<file path="src/rtl/fifo_pkg.sv">
// Shared async-FIFO types and constants.
// Used by the read-side drain engine and the write-side generator.
package fifo_pkg;

  typedef enum logic [1:0] {
    OCC0 = 2'd0,
    OCC1 = 2'd1,
    OCC2 = 2'd2
  } occ_t;

  localparam logic [7:0] CHK_POLY_DEF = 8'hB8;
  localparam logic [7:0] CHK_SEED_DEF = 8'hA5;

endpackage

</file>
<file path="src/rtl/fifo_lfsr.sv">
// Galois LFSR (right shift), one step per cycle with step high.
// Shared by the write generator and the read checker.
module fifo_lfsr
  import fifo_pkg::*;
#(
  parameter int              WIDTH = 8,
  parameter logic [WIDTH-1:0] POLY = CHK_POLY_DEF,
  parameter logic [WIDTH-1:0] SEED = CHK_SEED_DEF
) (
  input  logic             rd_clk,
  input  logic             rd_rst,
  input  logic             step,
  output logic [WIDTH-1:0] value
);

  logic [WIDTH-1:0] nxt;

  // next state: shift right, fold taps in when lsb falls out
  always_comb begin
    nxt = value >> 1;
    if (value[0]) nxt = nxt ^ POLY;
  end

  // sequence register
  always_ff @(posedge rd_clk or posedge rd_rst) begin
    if (rd_rst)    value <= SEED;
    else if (step) value <= nxt;
  end

endmodule

</file>
<file path="src/rtl/fifo_rd_stream.sv">
// FIFO read-side drain: pops into a 2-entry skid, streams out.
// Optional LFSR checker enabled by FIFO_RD_STREAM_CHK_EN.
module fifo_rd_stream
  import fifo_pkg::*;
#(
  parameter int               DSIZE    = 8,
  parameter int               CNT_W    = 16,
  parameter logic [DSIZE-1:0] CHK_POLY = CHK_POLY_DEF,
  parameter logic [DSIZE-1:0] CHK_SEED = CHK_SEED_DEF
) (
  input  logic             rd_clk,
  input  logic             rd_rst,
  input  logic [DSIZE-1:0] rd_data,
  input  logic             rd_empty,
  output logic             rd_inc,
  output logic [DSIZE-1:0] out_data,
  output logic             out_valid,
  input  logic             out_ready,
  output logic [CNT_W-1:0] word_cnt,
  output logic             chk_err,
  output logic [7:0]       err_cnt
);

  occ_t             occ, occ_n;
  logic [DSIZE-1:0] h, h_n;
  logic [DSIZE-1:0] t, t_n;
  logic             pop;
  logic             xfer;

  // pop only from registered occupancy, never from out_ready
  assign rd_inc    = !rd_rst && !rd_empty && (occ != OCC2);
  assign pop       = rd_inc;
  assign out_valid = (occ != OCC0);
  assign out_data  = h;
  assign xfer      = out_valid && out_ready;

  // occupancy next-state and head/tail loads
  always_comb begin
    occ_n = occ;
    h_n   = h;
    t_n   = t;
    unique case (occ)
      OCC0: begin
        if (pop) begin
          h_n   = rd_data;
          occ_n = OCC1;
        end
      end
      OCC1: begin
        if (pop && xfer) begin
          h_n = rd_data;
        end else if (pop) begin
          t_n   = rd_data;
          occ_n = OCC2;
        end else if (xfer) begin
          occ_n = OCC0;
        end
      end
      OCC2: begin
        if (xfer) begin
          h_n   = t;
          occ_n = OCC1;
        end
      end
      default: occ_n = OCC0;
    endcase
  end

  // occupancy and skid registers
  always_ff @(posedge rd_clk or posedge rd_rst) begin
    if (rd_rst) begin
      occ <= OCC0;
      h   <= '0;
      t   <= '0;
    end else begin
      occ <= occ_n;
      h   <= h_n;
      t   <= t_n;
    end
  end

  // delivered-word counter, wraps naturally
  always_ff @(posedge rd_clk or posedge rd_rst) begin
    if (rd_rst)    word_cnt <= '0;
    else if (xfer) word_cnt <= word_cnt + 1'b1;
  end

`ifdef FIFO_RD_STREAM_CHK_EN
  logic [DSIZE-1:0] exp_w;

  fifo_lfsr #(
    .WIDTH (DSIZE),
    .POLY  (CHK_POLY),
    .SEED  (CHK_SEED)
  ) u_lfsr (
    .rd_clk (rd_clk),
    .rd_rst (rd_rst),
    .step   (xfer),
    .value  (exp_w)
  );

  // compare each delivered word against the expected sequence
  always_ff @(posedge rd_clk or posedge rd_rst) begin
    if (rd_rst) begin
      chk_err <= 1'b0;
      err_cnt <= 8'h00;
    end else if (xfer && (out_data != exp_w)) begin
      chk_err <= 1'b1;
      if (err_cnt != 8'hFF) err_cnt <= err_cnt + 8'h01;
    end
  end
`else
  logic unused_chk;

  assign unused_chk = ^{CHK_POLY, CHK_SEED};
  assign chk_err    = 1'b0;
  assign err_cnt    = 8'h00;
`endif

endmodule

</file>
<file path="config.mk">
export PLATFORM = asap7
export DESIGN_NAME = fifo_rd_stream
export DESIGN_NICKNAME = d
export VERILOG_FILES = /design/src/rtl/fifo_pkg.sv /design/src/rtl/fifo_lfsr.sv /design/src/rtl/fifo_rd_stream.sv
export SDC_FILE = /design/constraint.sdc
export NUM_CORES = 1
export LEC_CHECK = 0
export BUFFER_PORTS_ARGS = -buffer_cell BUFx2_ASAP7_75t_R
export CAP_MARGIN = 20
export CORE_MARGIN = 2
export CORE_UTILIZATION = 35
export CORNER = TC
export DETAILED_ROUTE_END_ITERATION = 10
export GPL_TIMING_DRIVEN = 1
export HOLD_SLACK_MARGIN = 3.0
export SETUP_SLACK_MARGIN = 2.0
export SLEW_MARGIN = 25
export SYNTH_ARGS = -nofsm -noshare
export SYNTH_HDL_FRONTEND = slang
export SYNTH_SLANG_ARGS = --single-unit
</file>
<file path="constraint.sdc">
# times in ps, capacitances in fF
create_clock -name rd_clk -period 285 [get_ports rd_clk]
set_clock_uncertainty 10 [all_clocks]
set_input_delay 42.75 -clock rd_clk [delete_from_list [all_inputs] [get_ports rd_clk]]
set_output_delay 42.75 -clock rd_clk [all_outputs]
set_load 1 [all_outputs]
</file>
==> results.md, run 1 <==
- Status: complete, no violations
- Pin count of the biggest net entering global routing: 35
- Share of cells above drive strength 1: 0.3262
- Final core occ: 0.4702
- Hold endpoint: occ[1]
- Top-level port count: 47
- GP Congestion: 0.5080
- Fin cells: 341
- Cell count after placement: 324
- Postcts setup bufs: 0
- Synth warn: 1
- Clock tree buffer depth: 2
- Worst-Margin Slew: 103.4 ps
- Slew Viols, Final: 0
- Relative max-transition margin: 0.6768
- Root buf cell: BUFx2
- Fmax: 3743 MHz
- R2r startpoint: word_cnt[4]
- Diodes inserted: 0
- Crit start category: register
- Sum Neg Setup Slack: 0 ps
- Commonest non-fill, non-tap cell in the layout: BUFx2
- Vias in the first global route: 1735
- ANT nets after route: 0
- Worst r2r path cells: 5
- Worst setup path category: register to register
- Hold Path Cell Cnt: 3
- Min cycle time layout: 267.2 ps
- Port bufs: 37
- First-pass GRT wire length: 843 µm
- CP arrival: 291 ps
- LEAKAGE: 21.25 nW
- Async SR Flop Fraction: 1.000
- Critical path fanouts, max: 8
- Grt total ovfl: 0
- Final Hold Violating Endpoints: 0
- DRC: 0
- Dominant cell type by area after synthesis: DFFASRHQNx1
- Library cells used by synthesis: 25
- Total number of vias: 1814
- Fin area: 34.00 µm²
- PwrDens: 14680 nW/µm²
- Final HPWL DP: 396.1 µm
- Rows: 31
- CTS buffer count: 5
- Reg2reg setup slack: 18 ps
- Initial drt markers: 72
- Worst-path clk slew: 29 ps
- IR drop worst, VDD: 0.002860 V
- Period utilisation layout: 0.9375
- Post-DR vias/cell: 5.320
- Worst EP required: 309 ps
- Reg-to-reg endpoint: word_cnt[7]
- Unrepaired setup endpoints after global routing: false
- Area contributors post-synth: DFFASRHQNx1, INVx1, OR3x1
- Synth top area share: 0.4815
- DP Area: 32.51 µm²
- Critical path endpoint category: register
- Final #Nets: 290
- Hold_sp: rd_empty
- #FFs+latches synth: 34
- Die Area: 162.4 µm²
- Final setup viols: 0
- Area Overhead vs Synth: 27.01%
- CTS tree: built
- Syn avg cell area: 0.1394 µm²
- Ys flop type: DFFASRHQNx1
- # H-tree levels: 2
- Initial Util: 0.3702
- Die Wd: 12.75 µm
- Synthesized netlist cell count: 192
- Router iterations before antenna repair: 3
- Core footprint: 72.32 µm²
- DR WL/cell: 1.469 µm
- Max-Cap Viols: 0
- Die Y: 12.75 µm
- Seq/Total Area, Yosys: 0.4815
- GRT Total Usage: 0.03889
- Post-Syn Area: 26.77 µm²
- Clk Latency, worst-skew pair: 51 ps
- CTS sink cnt: 34
- Most frequent cells in the layout: BUFx2, INVx1, DFFASRHQNx1, TIEHIx1, OR3x1
- Overall Power: 0.4993 mW
- WL final: 501 µm
- Hold Path Class: primary input to register
## where the power goes
| group | switching (mW) | total, mW | internal [mW] |
|---|---|---|---|
| registers | 0.0310 | 0.219 | 0.188 |
| clock network | 0.0459 | 0.0935 | 0.0476 |
| logic | 0.0856 | 0.187 | 0.101 |
## critical path: stages (launching register included)
cell and delay [ps]:
DFFASRHQNx1 65, OR5x1 49, OR3x1 47, BUFx3 32, OR3x1 34, XNOR2x1 13
## cells by family after synthesis
group,synth area share
xor gates and xnor gates,0.08715
buffers and inverters,0.1089
and+or+nand+nor,0.1999
other,0.003268
AOI/OAI and AO/OA,0.1193
DFF,0.4815
## repair_timing
action                     CTS  global route
setup endpoints to repair    0             1
resized for setup            0             1
hold buffers                 9             0
hold endpoints to repair     9             0
## Yosys cell counts (all sizes together), types with 8 or more instances
| cell | instances |
|---|---|
| INV | 36 |
| DFFASRHQN | 34 |
| BUF | 17 |
| OR3 | 15 |
| XNOR2 | 14 |
| AO21 | 11 |
| AND3 | 10 |
| NAND2 | 10 |
| OAI21 | 9 |
| OA21 | 8 |
## final cells by class
cell class                 instances  area, µm²
fill                             424      38.32
sequential                        34      12.89
multi-input combinational        103      10.88
timing repair buffer              55      4.141
tie                               43      1.881
tap                               62      1.808
inverter                          36      1.589
clock buffer                       8     0.8165
## sequential cells by signal, summed over array words and instances (netlist names)
name / flops
occ: 2
t: 8
out_data: 8
word_cnt: 16
## metal layers
metal | track usage | part of all wire | wire, µm
M2 | 0.09038 | 0.42 | 212
M3 | 0.07065 | 0.44 | 220
M4 | 0.01570 | 0.096 | 48
M5 | 0.01435 | 0.040 | 20
M6 | 0 | 0 | 0
M7 | 0 | 0 | 0
## worst max-delay path by stage
stage	from	end	cells after the start	slack, ps
3_3_place_gp	word_cnt[4]	word_cnt[7]	5	19
4_1_cts	occ[1]	rd_inc	4	11
3_5_place_dp	word_cnt[3]	word_cnt[7]	5	17
2_1_floorplan	word_cnt[4]	word_cnt[14]	5	25
5_1_grt	occ[0]	rd_inc	4	8
6_report	word_cnt[4]	word_cnt[7]	5	18
## per-stage QoR
step           setup slack [ps]  hold WS, ps
2_1_floorplan             25.15        43.42
3_3_place_gp              19.30        55.42
3_5_place_dp              17.13        57.36
4_1_cts                   10.88        6.040
5_1_grt                   8.403        5.778
6_report                  17.81        7.612
No activity file was read; power rests on OpenSTA's default activity.
==> run 2: changes to the inputs <==
GPL_TIMING_DRIVEN = not set   (was 1)
clock period = 250 ps   (was 285 ps; I/O delays follow)
==> run 2 against run 1 <==
Compared with the run above:
- critical endpoint unchanged
- total power is 18% higher
- register-to-register slack worse by 28 ps
- worst setup slack got worse by 28 ps
- die area unchanged
- the flow now finishes with violations (setup timing)
- flip-flop and latch count did not move
- fmax grew 2.6%
- design area up 3.6%
- global-route usage grew 0.054 points
- clock-buffer cell count did not move
- first-iteration DRC count decreased by 8.3%
- highest routed layer unchanged
==> results.md, run 2 (synthesis results as in run 1) <==
- Top-level port count: 47
- Worst EP required: 273 ps
- ANT nets after route: 0
- Final setup viols: 3
- Overall Power: 0.5901 mW
- Most frequent cells in the layout: BUFx2, INVx1, DFFASRHQNx1, TIEHIx1, BUFx3
- Initial Util: 0.3702
- Share of cells above drive strength 1: 0.3668
- Fillers: 392
- Initial drt markers: 66
- CP arrival: 284 ps
- Slack of the critical path: -10.46 ps
- DP Area: 33.18 µm²
- Area Overhead vs Synth: 31.54%
- M3 usage: 0.07472
- Router iterations before antenna repair: 2
- Diodes inserted: 0
- Critical path fanouts, max: 8
- CTS tree: built
- Fmax: 3839 MHz
- Final Hold Violating Endpoints: 0
- Grt total ovfl: 0
- GR Util M2: 0.08705
- First-pass GRT wire length: 841 µm
- CTS buffer count: 5
- Relative max-transition margin: 0.6721
- Core footprint: 72.32 µm²
- Clk Latency, worst-skew pair: 51 ps
- Post-DR vias/cell: 5.194
- # H-tree levels: 2
- Status: finished, violations left
- Worst setup path category: register to register
- CP cell instances: OR5x1, OR3x2, BUFx3, OR3x1, XNOR2x1
- IR drop worst, VDD: 0.003496 V
- Hold Path Class: primary input to register
- Max-Cap Viols: 0
- Die Wd: 12.75 µm
- CTS sink cnt: 34
- PwrDens: 16760 nW/µm²
- Vias in the first global route: 1748
- GP Congestion: 0.5276
- Die Area: 162.4 µm²
- Crit start category: register
- Slew Viols, Final: 0
- Worst-Margin Slew: 104.9 ps
- Critical path endpoint category: register
- Final core occ: 0.4869
- Root buf cell: BUFx2
- Gr busiest metal: M2
- Max reg flops: 16
- Total number of vias: 1823
- Slowest cell delay on critical path: 64 ps
- Die Y: 12.75 µm
- Port bufs: 37
- Slowest CP cell: DFFASRHQNx1
- Fin area: 35.21 µm²
- Commonest non-fill, non-tap cell in the layout: BUFx2
- Min cycle time layout: 260.5 ps
- DR WL/cell: 1.487 µm
- Final HPWL DP: 411.6 µm
- WL final: 522 µm
- Pin count of the biggest net entering global routing: 35
- Dpl ws: -18.20 ps
- GRT Total Usage: 0.03943
- Reg2reg setup slack: -10 ps
- Failing checks: setup timing
- Unrepaired setup endpoints after global routing: true
- M4 Resource Use GR: 0.01642
- Period utilisation layout: 1.042
- Final #Nets: 300
- Reg with most FFs: word_cnt
- Clock tree buffer depth: 2
- Worst-path clk slew: 29 ps
- Rows: 31
- LEAKAGE: 23.22 nW
- DRC: 0
- Hold slack: 4.348 ps
==> run 2: changes by cell type in the layout (fill, tap and decap cells not counted), sizes merged <==
| cell | before | now |
|---|---|---|
| BUF | 63 | 73 |
==> run 2: final timing paths <==
check                              from  cells after the start           end
min in group asynchronous        rd_rst                      3        occ[1]
max reg2reg                 word_cnt[4]                      5   word_cnt[7]
max in group asynchronous        rd_rst                      3          t[4]
max                         word_cnt[4]                      5   word_cnt[7]
min reg2reg                word_cnt[15]                      2  word_cnt[15]
min                              rd_rst                      3        occ[1]
==> run 2: worst max-delay path: cells and delay by family, from the launching register on <==
family | cells | cell delay (ps)
xor+xnor | 1 | 13
buf+inv | 1 | 28
flops | 1 | 64
simple gates | 3 | 127
==> run 2: report_power, final <==
group / switching [mW] / internal (mW)
combinational: 0.110 / 0.131
clock: 0.0517 / 0.0542
sequential: 0.0288 / 0.215
total: 0.190 / 0.400
==> run 2: timing repair <==
action / in CTS / in global routing
hold buffers: 9 / 0
setup endpoints to repair: 18 / 17
pin swaps: 2 / 2
gates resized for setup: 7 / 5
endpoints found under the hold margin: 9 / 0
cloned: 0 / 1
setup buffers: 0 / 2
==> run 2: cell type report <==
type | count | area, µm² | share of cell area
Clock buffer | 8 | 0.8165 | 0.02319
Sequential cell | 34 | 12.89 | 0.3660
Tap cell | 62 | 1.808 | 0.05135
Inverter | 36 | 1.618 | 0.04596
Tie cell | 43 | 1.881 | 0.05342
Timing Repair Buffer | 65 | 5.161 | 0.1466
Multi-Input combinational cell | 103 | 11.04 | 0.3135
==> run 2: stage by stage <==
step / TNS, ps / std cells
after global routing: -37.99 / 351
after floorplan: -43.77 / 233
after global placement: -30.56 / 331
final: -23.60 / 351
after CTS: -27.40 / 348
after detailed placement: -38.22 / 331
==> run 2: per-layer routing <==
layer / part of all wire / routed length, µm
M2: 0.40 / 208
M3: 0.48 / 249
M4: 0.080 / 42
M5: 0.042 / 22
M6: 0 / 0
M7: 0 / 0
==> run 3: changes to the inputs <==
REMOVE_ABC_BUFFERS = 1   (was not set)
==> run 3 against run 2 <==
Compared with the run above:
- clock-buffer cell count unchanged
- design area up 4.9%
- utilization rose by 2.4 points
- highest routed layer unchanged
- critical path depth down 1
- the flow still finishes with violations (setup timing)
- sequential share of layout area down 1.7 points
- clock power barely moved
==> results.md, run 3 (synthesis results as in run 1) <==
- Status: finished, violations left
- Failing checks: setup timing
- Router iterations before antenna repair: 3
- Critical path endpoint category: register
- Unrepaired setup endpoints after global routing: true
- Initial Util: 0.3702
- Core footprint: 72.32 µm²
- Post-DR vias/cell: 5.178
- Final core occ: 0.5109
- CTS sink cnt: 34
- Dpl ws: -21.92 ps
- Worst path depth: 4
- Slack of the critical path: -12.33 ps
- Final Hold Violating Endpoints: 0
- Fmax: 3812 MHz
- Slowest CP cell: DFFASRHQNx1
- Buf/Inv on CP: 0
- Share of cells above drive strength 1: 0.4125
- Die Area: 162.4 µm²
- Reg2reg setup slack: -12 ps
- Final #Nets: 314
- Fin area: 36.95 µm²
- Final setup viols: 17
- R2r startpoint: word_cnt[4]
- Clock tree buffer depth: 2
- Pin count of the biggest net entering global routing: 19
- Fin cells: 365
- CTS buffer count: 5
- Crit start category: register
- Cell family with most CP delay: simple AND/OR/NAND/NOR gates
- GRT Total Usage: 0.04032
- Vias in the first global route: 1785
- Worst-path clk slew: 30 ps
- # H-tree levels: 2
- IR drop worst, VDD: 0.003939 V
- First-pass GRT wire length: 863 µm
- Hold Path Cell Cnt: 3
- Root buf cell: BUFx2
- Worst setup path category: register to register
- Top cell by count, worst path: OR5x1
- Max reg flops: 16
- DR WL/cell: 1.493 µm
- Die Y: 12.75 µm
- CTS tree: built
- Min cycle time layout: 262.3 ps
- Clk Latency, worst-skew pair: 52 ps
- Most frequent cells in the layout: BUFx2, INVx1, DFFASRHQNx1, TIEHIx1, BUFx3
- WL final: 545 µm
- DRC: 0
- Initial drt markers: 33
- Die Wd: 12.75 µm
- Max-Cap Viols: 0
- GP Congestion: 0.5530
- Crit path from: word_cnt[4]
- Critical path fanouts, max: 7
- Hold Path Class: primary input to register
- LEAKAGE: 26.39 nW
- Hold slack: 13.40 ps
- Port bufs: 37
- Period utilisation layout: 1.049
- CP cell instances: OR5x1, OR3x2, OR5x1, XNOR2x2
- Rows: 31
- Worst-Margin Slew: 54.84 ps
- DP Area: 33.50 µm²
- Slew Viols, Final: 0
- Area Overhead vs Synth: 38.02%
- Cell count after placement: 334
- Relative max-transition margin: 0.8286
- Diodes inserted: 0
- Slowest cell delay on critical path: 65 ps
- Total number of vias: 1890
- Final HPWL DP: 420.3 µm
- Top-level port count: 47
- ANT nets after route: 0
- Reg with most FFs: word_cnt
- CP arrival: 289 ps
- CP endpoint: word_cnt[13]
- Worst EP required: 277 ps
- Grt total ovfl: 0
- Commonest non-fill, non-tap cell in the layout: BUFx2
- PwrDens: 16420 nW/µm²
- Worst r2r path cells: 4
- Reg-to-reg endpoint: word_cnt[13]
[run 3: changes by cell type in the layout (fill, tap and decap cells not counted)]
cell	previous run	this run
BUFx2	52	54
BUFx3	16	23
BUFx6f	2	7
INVx1	35	34
INVx2	0	1
NAND2x1	9	5
NAND2x2	1	5
[run 3: per-layer routing]
metal  vias to the layer above  track usage  wire [µm]
M7                           -            0          0
M6                           0            0          0
M5                           0      0.01831         24
M4                          27      0.01739         41
M3                          77      0.07971        265
M2                        1016      0.08211        214
M1                         770            -          -
[run 3: per-stage QoR]
step / total power, mW / setup TNS, ps
2_1_floorplan: 0.3970 / -789.7
3_3_place_gp: 0.4856 / -68.66
3_5_place_dp: 0.4872 / -70.26
4_1_cts: 0.6035 / -80.61
5_1_grt: 0.6327 / -232.0
6_report: 0.6065 / -107.1
[run 3: how the worst min path moves through the flow]
stage | to | start | slack, ps
floorplan | occ[1] | out_ready | 22
global placement | word_cnt[15] | word_cnt[15] | 56
detailed placement | word_cnt[15] | word_cnt[15] | 57
CTS | occ[1] | out_ready | 5
global route | t[7] | rd_data[7] | 8
finish | t[1] | rd_data[1] | 13
[run 3: timing repair]
item	4_1_cts	5_1_grt
resized for setup	14	10
cloned	0	1
hold buffers	11	1
endpoints found under the setup margin	21	30
pin swaps	7	5
endpoints found under the hold margin	12	1
setup buffers	4	6
[run 3: cell type report]
class                      count  area (µm²)
clock buffer                   8      0.8165
fill                         440       35.37
inverter                      36       1.633
multi-input combinational    103       11.27
sequential                    34       12.89
tap                           62       1.808
tie                           43       1.881
timing repair buffer          79       6.648
[run 3: report_power, final]
| part | switching, mW | internal, mW | total [mW] |
|---|---|---|---|
| clock | 0.0521 | 0.0542 | 0.106 |
| sequential | 0.0314 | 0.215 | 0.246 |
| combinational | 0.112 | 0.142 | 0.254 |
| total | 0.195 | 0.411 | 0.607 |
[run 3: worst min-delay path, delay by kind of cell]
kind,cells,cell delay [ps]
buf+inv,2,33
compound gates,1,22
